### src/rtl/output_shift_transmitter_if.sv
// Core-side valid/ready handshake bundle for output_shift_transmitter.
interface output_shift_transmitter_if #(
    parameter int DATA_WIDTH = 8
);
    logic [DATA_WIDTH-1:0] data_i;
    logic                  valid_i;
    logic                  ready_o;
    logic                  busy_o;

    modport master (
        output data_i,
        output valid_i,
        input  ready_o,
        input  busy_o
    );

    modport slave (
        input  data_i,
        input  valid_i,
        output ready_o,
        output busy_o
    );
endinterface

### src/rtl/output_shift_transmitter.sv
// Parallel-to-serial transmitter driving a 74HC595-style register (sclk/sdata/latch).
// Build option SHIFT_LSB_FIRST_EN: send bit 0 first (default sends the MSB first).
module output_shift_transmitter #(
    parameter int DATA_WIDTH = 8,
    parameter int CLK_DIV    = 4
) (
    input  logic                      clk_i,
    input  logic                      reset_i,
    output_shift_transmitter_if.slave bus,
    output logic                      sclk_o,
    output logic                      sdata_o,
    output logic                      latch_o
);
    localparam int DIV_W = (CLK_DIV > 1) ? $clog2(CLK_DIV) : 1;
    localparam int BIT_W = (DATA_WIDTH > 1) ? $clog2(DATA_WIDTH) : 1;
    localparam logic [DIV_W-1:0] DIV_LAST = DIV_W'(CLK_DIV - 32'sd1);
    localparam logic [DIV_W-1:0] DIV_ONE  = DIV_W'(32'sd1);
    localparam logic [BIT_W-1:0] BIT_LAST = BIT_W'(DATA_WIDTH - 32'sd1);
    localparam logic [BIT_W-1:0] BIT_ONE  = BIT_W'(32'sd1);
`ifdef SHIFT_LSB_FIRST_EN
    localparam int OUT_IDX = 0;
`else
    localparam int OUT_IDX = DATA_WIDTH - 32'sd1;
`endif

    typedef enum logic [1:0] {
        ST_IDLE       = 2'd0,
        ST_SHIFT_LOW  = 2'd1,
        ST_SHIFT_HIGH = 2'd2,
        ST_LATCH      = 2'd3
    } state_t;

    state_t                state_r;
    logic [DIV_W-1:0]      div_cnt_r;
    logic [BIT_W-1:0]      bit_cnt_r;
    logic [DATA_WIDTH-1:0] shift_r;
    logic [DATA_WIDTH-1:0] shifted_s;
    logic                  sclk_r;
    logic                  latch_r;
    logic                  ready_r;
    logic                  busy_r;

    // Shift-register contents once the current bit has been clocked out.
    always_comb begin
`ifdef SHIFT_LSB_FIRST_EN
        shifted_s = shift_r >> 1'b1;
`else
        shifted_s = shift_r << 1'b1;
`endif
    end

    // Transfer sequencer; the bit on the pin is always shift_r[OUT_IDX], so it is a flop output.
    always_ff @(posedge clk_i or negedge reset_i) begin
        if (!reset_i) begin
            state_r   <= ST_IDLE;
            div_cnt_r <= '0;
            bit_cnt_r <= '0;
            shift_r   <= '0;
            sclk_r    <= 1'b0;
            latch_r   <= 1'b0;
            ready_r   <= 1'b1;
            busy_r    <= 1'b0;
        end else begin
            case (state_r)
                ST_IDLE: begin
                    if (bus.valid_i) begin
                        shift_r   <= bus.data_i;
                        bit_cnt_r <= '0;
                        div_cnt_r <= '0;
                        ready_r   <= 1'b0;
                        busy_r    <= 1'b1;
                        state_r   <= ST_SHIFT_LOW;
                    end
                end
                ST_SHIFT_LOW: begin
                    if (div_cnt_r == DIV_LAST) begin
                        div_cnt_r <= '0;
                        sclk_r    <= 1'b1;
                        state_r   <= ST_SHIFT_HIGH;
                    end else begin
                        div_cnt_r <= div_cnt_r + DIV_ONE;
                    end
                end
                ST_SHIFT_HIGH: begin
                    if (div_cnt_r == DIV_LAST) begin
                        div_cnt_r <= '0;
                        sclk_r    <= 1'b0;
                        if (bit_cnt_r == BIT_LAST) begin
                            // Clearing the register forces sdata low for the latch phase.
                            shift_r <= '0;
                            latch_r <= 1'b1;
                            state_r <= ST_LATCH;
                        end else begin
                            shift_r   <= shifted_s;
                            bit_cnt_r <= bit_cnt_r + BIT_ONE;
                            state_r   <= ST_SHIFT_LOW;
                        end
                    end else begin
                        div_cnt_r <= div_cnt_r + DIV_ONE;
                    end
                end
                ST_LATCH: begin
                    if (div_cnt_r == DIV_LAST) begin
                        div_cnt_r <= '0;
                        latch_r   <= 1'b0;
                        ready_r   <= 1'b1;
                        busy_r    <= 1'b0;
                        state_r   <= ST_IDLE;
                    end else begin
                        div_cnt_r <= div_cnt_r + DIV_ONE;
                    end
                end
                default: begin
                    state_r   <= ST_IDLE;
                    div_cnt_r <= '0;
                    bit_cnt_r <= '0;
                    shift_r   <= '0;
                    sclk_r    <= 1'b0;
                    latch_r   <= 1'b0;
                    ready_r   <= 1'b1;
                    busy_r    <= 1'b0;
                end
            endcase
        end
    end

    assign sclk_o      = sclk_r;
    assign sdata_o     = shift_r[OUT_IDX];
    assign latch_o     = latch_r;
    assign bus.ready_o = ready_r;
    assign bus.busy_o  = busy_r;
endmodule

### src/flat_wrapper.sv
// flat-port wrapper written by rule: the top's interface ports become plain ports
module output_shift_transmitter_flat 
#(
    parameter int DATA_WIDTH = 8,
    parameter int CLK_DIV    = 4
)
  (clk_i, reset_i, sclk_o, sdata_o, latch_o, bus_data_i, bus_valid_i, bus_ready_o, bus_busy_o);
  output_shift_transmitter_if #(.DATA_WIDTH(DATA_WIDTH)) bus_i ();
  input  logic clk_i;
  input  logic reset_i;
  output logic sclk_o;
  output logic sdata_o;
  output logic latch_o;
  input wire logic [$bits(bus_i.data_i)-1:0] bus_data_i;
  input wire logic [$bits(bus_i.valid_i)-1:0] bus_valid_i;
  output wire logic [$bits(bus_i.ready_o)-1:0] bus_ready_o;
  output wire logic [$bits(bus_i.busy_o)-1:0] bus_busy_o;
  assign bus_i.data_i = bus_data_i;
  assign bus_i.valid_i = bus_valid_i;
  assign bus_ready_o = bus_i.ready_o;
  assign bus_busy_o = bus_i.busy_o;
  output_shift_transmitter #(.DATA_WIDTH(DATA_WIDTH), .CLK_DIV(CLK_DIV)) u_core (.clk_i(clk_i), .reset_i(reset_i), .bus(bus_i), .sclk_o(sclk_o), .sdata_o(sdata_o), .latch_o(latch_o));
endmodule
### config.mk
export PLATFORM = asap7
export DESIGN_NAME = output_shift_transmitter_flat
export DESIGN_NICKNAME = d
export VERILOG_FILES = /design/src/rtl/output_shift_transmitter_if.sv /design/src/rtl/output_shift_transmitter.sv /design/src/flat_wrapper.sv
export SDC_FILE = /design/constraint.sdc
export NUM_CORES = 1
export LEC_CHECK = 0
export BUFFER_PORTS_ARGS = -buffer_cell BUFx2_ASAP7_75t_R
export CORE_MARGIN = 0.5
export CORE_UTILIZATION = 56
export CORNER = TC
export DETAILED_ROUTE_END_ITERATION = 7
export GPL_TIMING_DRIVEN = 0
export HOLD_SLACK_MARGIN = 15.0
export PLACE_DENSITY_LB_ADDON = 0.15
export SLEW_MARGIN = 0
export SYNTH_ARGS = -nofsm -noshare
export SYNTH_HDL_FRONTEND = slang
export SYNTH_SLANG_ARGS = --single-unit
### constraint.sdc
# times in ps, capacitances in fF
create_clock -name clk_i -period 270 [get_ports clk_i]
set_input_delay 13.5 -clock clk_i [delete_from_list [all_inputs] [get_ports clk_i]]
set_output_delay 13.5 -clock clk_i [all_outputs]
set_load 5 [all_outputs]
Word level (Yosys, flattened, before mapping). Cells that the tools add are included.

Register bits: 19. Output and inout bits: 5. Word-level logic and storage cells: 60.

Add/sub/neg operators: 2. Equality and inequality tests: 11. Multiplexer cells: 27. Reduce and logical (&&, ||, !) cells: 12.

Operators by type and width (number): $mux W8 (3); $pmux W8 S2 (1); $mux W2 (7); $reduce_and A4 Y1 (3); $mux W3 (3); $reduce_and A3 Y1 (3); $ne A2 B1 Y1 const B (4); $pmux W1 S2 (4); $pmux W2 S4 (1); $reduce_bool A2 Y1 (4); $eq A2 B2 Y1 const B (3); $mux W1 (6); $pmux W3 S2 (1); $ne A2 B2 Y1 const B (2); $pmux W2 S2 (1); $add A3 B1 Y3 const B (1); $eq A3 B3 Y1 const B (1); $reduce_or A3 Y1 (1); $add A2 B1 Y2 const B (1); $eq A2 B1 Y1 const B (1); $logic_not A2 Y1 (1).

Depth between registers and ports, before layout. Gate-level depths: netlist of the first run.

Depth after elaboration: 4. Gate-level depth with buffers: 6. Depth with buffers taken out: 3.

Least setup slack after synthesis of the first run. OpenSTA, ideal clock, no wires.

Path kind: register to register. From: register u_core.div_cnt_r[1]. To: register u_core.shift_r[3]. Arrival: 191.5 ps. Path slack: 50.0 ps. Cell stages (with the launch flop): 6. Path buffers: 2. Period minus slack after synthesis: 220.0 ps. Path through: DFFASRHQNx1 -> OR3x1 -> BUFx6f -> AO21x1 -> BUFx6f -> AOI22x1.

Longest elaborated chain between the ends: 3.

Ends and longest elaborated chain: start: declaration (RTL line output_shift_transmitter.sv:34) `logic [DIV_W-1:0] div_cnt_r;`; start signal: assignment (RTL line output_shift_transmitter.sv:81) `div_cnt_r <= div_cnt_r + DIV_ONE;`; start signal: assignment (RTL line output_shift_transmitter.sv:99) `div_cnt_r <= div_cnt_r + DIV_ONE;`; start signal: assignment (RTL line output_shift_transmitter.sv:110) `div_cnt_r <= div_cnt_r + DIV_ONE;`; $eq A2 B2 Y1 (RTL line output_shift_transmitter.sv:85) `if (div_cnt_r == DIV_LAST) begin`; $ne A2 B1 Y1 (no source line); $reduce_and A3 Y1 (no source line); end signal: assignment (RTL line output_shift_transmitter.sv:67) `shift_r <= bus.data_i;`; end signal: assignment (RTL line output_shift_transmitter.sv:94) `shift_r <= shifted_s;`; end: declaration (RTL line output_shift_transmitter.sv:36) `logic [DATA_WIDTH-1:0] shift_r;`.

Every way passes these cells. A chain may end at the register's enable or synchronous reset.

Final worst setup path of the first run.
From: register u_core.div_cnt_r[1]. To: register u_core.shift_r[1].

The elaborated chain is that of the path after synthesis.

==> run summary, run 1 <==
fin crit share = 88.1%
TritonCTS buffer count = 3
CTS Sinks = 19
top cell family by delay on the critical path = flip-flops
critical path class = reg2reg
cell count after synthesis = 94
maxcap violations = 0
routed len/inst = 1.47 um
CTS root buf = BUFx2
clock-pin slew on the worst setup and hold paths = 33 ps
Resized Gates After CTS = 0
post-synthesis sequential area ratio = 48.2%
Final HPWL DP = 193 um
PD cells = 21500 mW/mm^2
Ys Warns = 1
initial core utilization = 60.5%
worst path arrival time = 281 ps
antenna cells = 0
RePlAce Congestion = 0.477
FF-to-FF setup slack = 32 ps
worst min-delay path class = in2async
CP Buf/Inv Count = 2
port bufs = 15
worst stage delay on the critical path = 86 ps
minimum clock period = 238 ps
first-pass GRT wire length = 471 um
CTS tree = built
CP max FO = 10
Area Growth Syn to Fin = 31.8%
post-layout instance count excluding filler cells = 188
DR vias = 1153
Worst Path Required = 313 ps
FILL cells = 113
WHS = 17.8 ps
Iteration-0 DRC Markers = 29
Critical Path Slowest Stage Cell = DFFASRHQNx1
Die W = 6.16 um
Final Core Density = 79.8%
CP startpoint kind = flop
Fin Clk Skew = 3.97 ps
layout net count = 164
Reg-to-Reg Start = u_core.div_cnt_r[1]$_DFFE_PN0P_
GRT Total Usage = 10.2%
Worst R2R Path Depth = 5
clk buf depth = 2
post-synthesis cell type count = 29
setup TNS = 0 ps
Worst-Skew Late Latency = 46 ps
Slew Limit Fails = 0
Leakage Power = 0.0123 uW
status = completed
Post-Route WL = 277 um
Die Height = 6.16 um
GRT overflow = 0
RSZ-0062 raised after global routing = no
worst path cell trace = OR3x1 -> BUFx6f -> AO21x1 -> BUFx6f -> AO221x2
Core Region = 24.7 sq um
Critical Path Most Common Cell = BUFx6f
DRC violations left = 0
most common cell after layout, fill and taps aside = BUFx2
max frequency = 4200 MHz
die area = 38.0 sq um
final setup fails = 0
# IOs = 16
Synth Cell Area = 14.9 sq um
maximum VDD drop = 8530 uV
hold-fix buffers at CTS = 21
first drt pass iteration count = 2
largest net degree at the start of global routing = 20
share of layout cells above drive strength 1 = 38.8%
Slew headroom = 73.4%
Syn Area/Cell = 0.159 sq um
Worst-Margin Slew = 85.1 ps
final hold vios = 0
Post-CTS Setup Repair Bufs = 0
FF+latch count, synth = 19
placed cells = 163
commonest non-fill, non-tap cells in the layout = 42 x BUFx2, 19 x DFFASRHQNx1, 19 x TIEHIx1
number of global-route vias before repair = 1120
DRT antenna net count = 0
H-tree levels = 1
DR vias/cell = 6.13
Worst R2R End = u_core.shift_r[1]$_DFFE_PN0P_
FP Rows = 18
Worst Setup End Kind = flop
==> Yosys cell counts <==
library cell,n,area (sq um)
DFFASRHQNx1,19,7.20
INVx1,16,0.700
AO21x1,5,0.437
AND5x1,4,0.467
AO221x2,4,0.642
AOI22x1,4,0.583
NAND2x1,4,0.350
OR3x1,4,0.350
AOI221x1,3,0.612
BUFx6f,3,0.437
OR4x1,3,0.306
AOI21x1,2,0.233
BUFx2,2,0.146
NOR2x1,2,0.175
NOR3x1,2,0.321
OA211x2,2,0.233
OAI21x1,2,0.233
OR2x2,2,0.175
AND3x1,1,0.0875
AND4x1,1,0.102
AO221x1,1,0.146
AO22x2,1,0.146
AOI211x1,1,0.175
BUFx3,1,0.0875
OA21x2,1,0.102
OA22x2,1,0.146
OR5x2,1,0.131
TIEHIx1,1,0.0437
XOR2x2,1,0.160
==> final cells by class <==
class                           count  area [sq um]  area share (%)
Multi-Input combinational cell     52          6.31            32.1
Tie cell                           19         0.831            4.22
Sequential cell                    19          7.20            36.6
Timing Repair Buffer               36          2.62            13.3
Tap cell                           36          1.05            5.33
Inverter                           16         0.700            3.56
Clock buffer                        4         0.292            1.48
Buffer                              6         0.671            3.41
==> how the worst max path moves through the flow <==
stage                                                from                       endpoint  slack, ps  depth (start not counted)
final                     u_core.div_cnt_r[1]$_DFFE_PN0P_  u_core.shift_r[1]$_DFFE_PN0P_         32                          5
after CTS                 u_core.div_cnt_r[1]$_DFFE_PN0P_  u_core.shift_r[1]$_DFFE_PN0P_         33                          5
after detailed placement  u_core.div_cnt_r[1]$_DFFE_PN0P_  u_core.shift_r[1]$_DFFE_PN0P_         38                          5
after global placement    u_core.div_cnt_r[1]$_DFFE_PN0P_  u_core.shift_r[1]$_DFFE_PN0P_         40                          5
after floorplan           u_core.div_cnt_r[1]$_DFFE_PN0P_  u_core.shift_r[3]$_DFFE_PN0P_         50                          5
after global routing      u_core.div_cnt_r[1]$_DFFE_PN0P_  u_core.shift_r[1]$_DFFE_PN0P_         28                          5
==> logic make-up (layout without fill, tap and decap cells) <==
family / after synthesis / in the layout / synth area share (%)
buffers and inverters: 22 / 62 / 9.18
flip-flops: 19 / 19 / 48.2
other: 1 / 19 / 0.293
AND/OR/NAND/NOR: 24 / 24 / 16.5
XOR/XNOR: 1 / 1 / 1.07
AO/OA/AOI/OAI: 27 / 27 / 24.7
==> where the power goes <==
part,internal [uW],switching (uW),leakage (uW),total (uW)
Sequential,133,32.9,0.00321,165
Combinational,94.9,122,0.00884,217
Clock,15.1,25.3,0.000273,40.4
Total,243,181,0.0123,423
==> sequential cells by signal (all words and copies together), names as in the netlist <==
register and count:
u_core.sclk_o 1, u_core.div_cnt_r 2, u_core.state_r 2, u_core.latch_o 1, u_core.bus.busy_o 1, u_core.bus.ready_o 1
u_core.shift_r 8, u_core.bit_cnt_r 3
==> stage by stage <==
stage	power, uW	cell area, sq um	setup WS [ps]
finish	423	19.7	32.2
global route	437	19.7	27.7
CTS	421	19.7	33.0
detailed placement	378	17.9	37.9
global placement	372	17.9	40.5
floorplan	343	15.7	50.0
==> per-layer routing <==
metal / up-vias / GRT usage (%) / routed length [um]
M7: - / 0 / 0
M6: 0 / 0 / 0
M5: 0 / 3.05 / 10
M4: 14 / 1.54 / 30
M3: 81 / 21.3 / 140
M2: 621 / 24.3 / 96
M1: 437 / - / -
==> worst reg2reg max path, stage delays in order, from the launching register on <==
cell and delay [ps]:
DFFASRHQNx1 86, OR3x1 40, BUFx6f 23, AO21x1 26, BUFx6f 24, AO221x2 37
Note: power is estimated with default switching activity, not from simulation.
==> run 2, diff against run 1 <==
--- a/config.mk
+++ b/config.mk
@@ -7,8 +7,9 @@
 export LEC_CHECK = 0
 export BUFFER_PORTS_ARGS = -buffer_cell BUFx2_ASAP7_75t_R
 export CORE_MARGIN = 0.5
-export CORE_UTILIZATION = 56
+export CORE_UTILIZATION = 53
 export CORNER = TC
+export CTS_BUF_LIST = BUFx4_ASAP7_75t_R
 export DETAILED_ROUTE_END_ITERATION = 7
 export GPL_TIMING_DRIVEN = 0
 export HOLD_SLACK_MARGIN = 15.0
==> constraint.sdc (replaced) <==
# times in ps, capacitances in fF
create_clock -name clk_i -period 210 [get_ports clk_i]
set_input_delay 10.5 -clock clk_i [delete_from_list [all_inputs] [get_ports clk_i]]
set_output_delay 10.5 -clock clk_i [all_outputs]
set_load 5 [all_outputs]
==> run summary, run 2 (same netlist as run 1, synthesis figures left out) <==
CTS root buf = BUFx4
H-tree levels = 1 (unchanged)
Die Height = 6.31 um (+2.3%)
Fin Clk Skew = 2.50 ps (-1.46 ps)
Die W = 6.31 um (+2.3%)
commonest non-fill, non-tap cells in the layout = 39 x BUFx2, 19 x DFFASRHQNx1, 19 x TIEHIx1
RSZ-0062 raised after global routing = yes
failing checks = negative setup slack
PD cells = 28500 mW/mm^2 (+33%)
final hold vios = 0 (unchanged)
port bufs = 15 (unchanged)
max reg flops = 8 (unchanged)
clock-pin slew on the worst setup and hold paths = 22 ps (-11 ps)
status = finished with violations
layout net count = 173 (+5.5%)
Final WS setup = -6.43 ps (-38.6 ps)
DR vias/cell = 6.17 (+0.62%)
Worst R2R End = u_core.shift_r[1]$_DFFE_PN0P_
most common cell after layout, fill and taps aside = BUFx2
Area Growth Syn to Fin = 38.4%
DR vias = 1228 (+6.5%)
RePlAce Congestion = 0.479 (+0.42%)
Top reg by flops = u_core.shift_r
setup TNS = -25.0 ps (-25.0 ps)
Leakage Power = 0.0135 uW (+9.5%)
Post-Route WL = 309 um (+12%)
CP max FO = 10 (unchanged)
share of layout cells above drive strength 1 = 44.1% (+5.3 points)
clk buf depth = 2 (unchanged)
Final Cell Area = 20.7 sq um (+5.0%)
Worst-Margin Slew = 82.4 ps (-2.69 ps)
Iteration-0 DRC Markers = 36 (+24%)
antenna cells = 0 (unchanged)
worst min-delay path class = in2reg
CP startpoint kind = flop
minimum clock period = 216 ps (-21.4 ps)
GRT Total Usage = 10.1% (-0.089 points)
FP Rows = 19 (+1)
DRT antenna net count = 0 (unchanged)
critical path class = reg2reg
worst min-delay path startpoint = bus_data_i[4]
Final Core Density = 76.9% (-2.9 points)
Hold EP = u_core.shift_r[4]$_DFFE_PN0P_
M2 WL = 94 um (-2.1%)
Worst R2R Path Depth = 3 (-2)
TritonCTS buffer count = 3 (unchanged)
M4 wire length = 37 um (+23%)
Reg-to-Reg Start = u_core.state_r[1]$_DFFE_PN0P_
Worst Path Required = 247 ps (-66 ps)
number of global-route vias before repair = 1159 (+3.5%)
Final HPWL DP = 194 um (+0.41%)
CTS tree = built
Worst-Skew Late Latency = 52 ps (+6 ps)
first-pass GRT wire length = 517 um (+9.8%)
FF-to-FF setup slack = -6 ps (-39 ps)
maxcap violations = 0 (unchanged)
M3 wire length = 170 um (+21%)
GRT overflow = 0 (unchanged)
# IOs = 16 (unchanged)
biggest regs = u_core.shift_r: 8 flops, u_core.bit_cnt_r: 3 flops
Worst Hold Depth = 5
largest net degree at the start of global routing = 20 (unchanged)
Slew Limit Fails = 0 (unchanged)
first drt pass iteration count = 4 (+2)
FILL cells = 123 (+8.8%)
maximum VDD drop = 12500 uV (+47%)
final setup fails = 5 (+5)
Slew headroom = 74.2% (+0.84 points)
DRC violations left = 0 (unchanged)
initial core utilization = 55.6% (-5.0 points)
fin crit share = 103% (+15 points)
die area = 39.8 sq um (+4.7%)
max frequency = 4620 MHz (+9.9%)
worst path arrival time = 254 ps (-27 ps)
routed len/inst = 1.55 um (+5.4%)
Core Region = 26.9 sq um (+8.9%)
dpl cell area = 17.9 sq um (+0.33%)
Worst Setup End Kind = flop
CTS Sinks = 19 (unchanged)
run 2: cell count changes in the layout (fill, tap and decap cells not counted), sizes merged:
cell / previous run / this run
BUF: 46 / 54
INV: 16 / 17
run 2: critical path: stages (launching register included):
cell and delay, ps:
DFFASRHQNx1 77, BUFx3 38, AND3x2 47, AO221x2 38
run 2: metal layers:
metal / vias to the layer above / global-route usage [%] / share of wire [%]
M4: 11 / 2.38 / 12
M6: 0 / 0 / 0
M1: 455 / - / -
M5: 2 / 3.19 / 1.9
M3: 113 / 21.9 / 55
M7: - / 0 / 0
M2: 647 / 22.0 / 30
run 2: power breakdown:
group	total, uW	switching, uW	leakage, uW	internal, uW
clock network	60.8	33.6	0.000409	27.2
registers	209	38.4	0.00321	171
logic	319	174	0.00987	145
run 2: stage by stage:
| step | power [uW] | cells | hold slack [ps] | setup WS (ps) |
|---|---|---|---|---|
| after floorplan | 441 | 112 | -16.2 | -9.93 |
| after global routing | 608 | 199 | 18.9 | -8.74 |
| final | 589 | 199 | 18.4 | -6.43 |
| after global placement | 479 | 165 | 24.3 | -20.0 |
| after CTS | 585 | 199 | 18.6 | -9.83 |
| after detailed placement | 488 | 165 | 24.6 | -22.8 |
run 2: what timing repair did:
item / in CTS / in global routing
pin swaps: 1 / 3
hold buffers: 23 / 0
setup endpoints to repair: 11 / 16
gates resized for setup: 3 / 2
gates cloned: 1 / 0
setup buffers: 6 / 2
hold endpoints to repair: 30 / 0
run 2: final cells by class:
type | instances | area, sq um | area share [%]
sequential | 19 | 7.20 | 34.9
clock buffer | 3 | 0.306 | 1.48
clock inverter | 1 | 0.0583 | 0.282
tap | 38 | 1.11 | 5.36
buffer | 4 | 0.394 | 1.91
inverter | 16 | 0.700 | 3.39
tie | 19 | 0.831 | 4.02
multi-input combinational | 52 | 6.44 | 31.2
timing repair buffer | 47 | 3.62 | 17.5
run 2: worst max path at each step:
stage / start / endpoint / slack, ps / depth (start not counted)
after floorplan: u_core.div_cnt_r[1]$_DFFE_PN0P_ / u_core.shift_r[3]$_DFFE_PN0P_ / -10 / 5
after CTS: u_core.state_r[1]$_DFFE_PN0P_ / u_core.shift_r[3]$_DFFE_PN0P_ / -10 / 5
after global placement: u_core.div_cnt_r[1]$_DFFE_PN0P_ / u_core.shift_r[1]$_DFFE_PN0P_ / -20 / 5
after detailed placement: u_core.div_cnt_r[1]$_DFFE_PN0P_ / u_core.shift_r[1]$_DFFE_PN0P_ / -23 / 5
final: u_core.state_r[1]$_DFFE_PN0P_ / u_core.shift_r[1]$_DFFE_PN0P_ / -6 / 3
after global routing: u_core.state_r[1]$_DFFE_PN0P_ / u_core.shift_r[1]$_DFFE_PN0P_ / -9 / 3
==> run 3, diff against run 2 <==
--- a/config.mk
+++ b/config.mk
@@ -7,9 +7,8 @@
 export LEC_CHECK = 0
 export BUFFER_PORTS_ARGS = -buffer_cell BUFx2_ASAP7_75t_R
 export CORE_MARGIN = 0.5
-export CORE_UTILIZATION = 53
+export CORE_UTILIZATION = 25
 export CORNER = TC
-export CTS_BUF_LIST = BUFx4_ASAP7_75t_R
 export DETAILED_ROUTE_END_ITERATION = 7
 export GPL_TIMING_DRIVEN = 0
 export HOLD_SLACK_MARGIN = 15.0
==> run summary, run 3 (same netlist as run 1, synthesis figures left out) <==
Leakage Power = 0.0140 uW (+3.9%)
status = completed
setup TNS = 0 ps (+25.0 ps)
Critical Path Most Common Cell = BUFx3
share of layout cells above drive strength 1 = 46.4% (+2.3 points)
critical path class = reg2reg
RSZ-0062 raised after global routing = yes
CTS root buf = BUFx2
combinational fraction of design power = 56.5% (+2.4 points)
most common cell after layout, fill and taps aside = BUFx2
minimum clock period = 210 ps (-6.46 ps)
Die W = 8.73 um (+38%)
routed len/inst = 1.41 um (-8.9%)
Final Core Density = 37.4% (-39 points)
CP startpoint kind = flop
first drt pass iteration count = 3 (-1)
number of global-route vias before repair = 1185 (+2.2%)
worst stage delay on the critical path = 77 ps (about the same)
clk buf depth = 2 (unchanged)
Final HPWL DP = 205 um (+5.9%)
Top reg by flops = u_core.shift_r
worst path cell trace = BUFx3 -> NAND2x2 -> AO21x1 -> BUFx3 -> AO22x2
Post-Route WL = 314 um (+1.6%)
sw frac = 41.3% (-0.48 points)
GRT overflow = 0 (unchanged)
antenna cells = 0 (unchanged)
TritonCTS buffer count = 3 (unchanged)
Die Height = 8.73 um (+38%)
Worst-Margin Slew = 89.3 ps (+6.87 ps)
H-tree levels = 1 (unchanged)
GRT Total Usage = 5.41% (-4.7 points)
Slew Limit Fails = 0 (unchanged)
power share of the clock group = 8.8% (-1.5 points)
PD cells = 27600 mW/mm^2 (-3.0%)
port bufs = 15 (unchanged)
CTS tree = built
Net Switching = 248 uW (+0.66%)
layout net count = 178 (+2.9%)
final setup fails = 0 (-5)
RePlAce Congestion = 0.491 (+2.5%)
CTS Sinks = 19 (unchanged)
DR vias = 1176 (-4.2%)
FP Rows = 28 (+9)
worst path arrival time = 241 ps (-13 ps)
initial core utilization = 25.8% (-30 points)
Area Growth Syn to Fin = 45.3%
commonest non-fill, non-tap cells in the layout = 43 x BUFx2, 19 x DFFASRHQNx1, 19 x TIEHIx1
internal cell power = 352 uW (+2.7%)
CP max FO = 5 (-5)
# IOs = 16 (unchanged)
pre-CTS setup slack = -19.1 ps (+3.71 ps)
Iteration-0 DRC Markers = 25 (-31%)
Core Region = 58.0 sq um (+120%)
Final WS setup = 0.0291 ps (+6.46 ps)
Worst Setup End Kind = flop
DRC violations left = 0 (unchanged)
Worst-Skew Late Latency = 47 ps (-5 ps)
DRT antenna net count = 0 (unchanged)
first-pass GRT wire length = 520 um (+0.58%)
maxcap violations = 0 (unchanged)
die area = 76.2 sq um (+91%)
final hold vios = 0 (unchanged)
largest net degree at the start of global routing = 20 (unchanged)
fin crit share = 100% (-3.1 points)
maximum VDD drop = 5850 uV (-53%)
Slew headroom = 72.1% (-2.1 points)
Fin Clk Skew = 4.39 ps (+1.89 ps)
max reg flops = 8 (unchanged)
CP Buf/Inv Count = 2 (+1)
Critical Path Slowest Stage Cell = DFFASRHQNx1
DR vias/cell = 5.30 (-14%)
sequential fraction of design power = 34.7% (-0.8 points)
max frequency = 4760 MHz (+3.1%)
biggest regs = u_core.shift_r: 8 flops, u_core.bit_cnt_r: 3 flops
Worst Path Required = 241 ps (-6 ps)
clock-pin slew on the worst setup and hold paths = 33 ps (+12 ps)
top cell family by delay on the critical path = flip-flops
worst min-delay path class = in2reg
Final Total Pwr = 600 uW (+1.8%)
==> run 3: cell count changes in the layout (fill, tap and decap cells not counted), sizes merged <==
cell,delta
BUF,+6
INV,-1
==> run 3: path summary, 6_finish.rpt <==
kind,cells past startpoint,slack [ps],end,start
min in group asynchronous,5,30,u_core.shift_r[3]$_DFFE_PN0P_,reset_i
max in group asynchronous,5,127,u_core.bus.ready_o$_DFFE_PN1P_,reset_i
max,5,0.03,u_core.shift_r[0]$_DFFE_PN0P_,u_core.state_r[1]$_DFFE_PN0P_
min,5,20,u_core.shift_r[4]$_DFFE_PN0P_,bus_data_i[4]
min reg2reg,1,54,u_core.bus.ready_o$_DFFE_PN1P_,u_core.bus.ready_o$_DFFE_PN1P_
max reg2reg,5,0.03,u_core.shift_r[0]$_DFFE_PN0P_,u_core.state_r[1]$_DFFE_PN0P_
==> run 3: metrics by stage <==
stage          std cells  area (sq um)  hold slack (ps)
2_1_floorplan        112          15.7            -16.2
3_3_place_gp         183          18.4             26.7
3_5_place_dp         183          18.4             27.1
4_1_cts              219          21.3             17.9
5_1_grt              222          21.7             19.7
6_report             222          21.7             20.0
==> run 3: repair_timing <==
action | 4_1_cts | 5_1_grt
resized for setup | 3 | 5
hold buffers | 23 | 0
gates cloned | 1 | 0
pin swaps | 1 | 9
endpoints found under the hold margin | 29 | 0
endpoints found under the setup margin | 12 | 15
setup buffers | 8 | 5
==> run 3: power by group through the flow <==
stage | sequential [uW] | clock (uW) | combinational, uW
final | 208 | 52.7 | 339
after global routing | 211 | 57.0 | 355
after CTS | 207 | 54.9 | 327
after detailed placement | 217 | 0 | 271
after global placement | 216 | 0 | 270
after floorplan | 210 | 0 | 231
==> run 3: per-layer routing <==
| layer | wire, um | vias to the layer above | track usage [%] |
|---|---|---|---|
| M5 | 5 | 0 | 1.12 |
| M6 | 0 | 0 | 0 |
| M1 | - | 465 | - |
| M4 | 18 | 10 | 1.83 |
| M2 | 132 | 656 | 12.4 |
| M3 | 159 | 45 | 10.9 |
| M7 | 0 | - | 0 |
==> run 3: cell type report <==
cell class | instances | area, sq um
Fill cell | 298 | 36.3
Clock buffer | 4 | 0.292
Timing Repair Buffer | 52 | 4.05
Tie cell | 19 | 0.831
Sequential cell | 19 | 7.20
Inverter | 16 | 0.714
Buffer | 4 | 0.423
Tap cell | 56 | 1.63
Multi-Input combinational cell | 52 | 6.55
==> run 3: worst reg2reg max path: stages (launching register included) <==
cell,delay [ps]
DFFASRHQNx1,77
BUFx3,30
NAND2x2,12
AO21x1,25
BUFx3,27
AO22x2,23
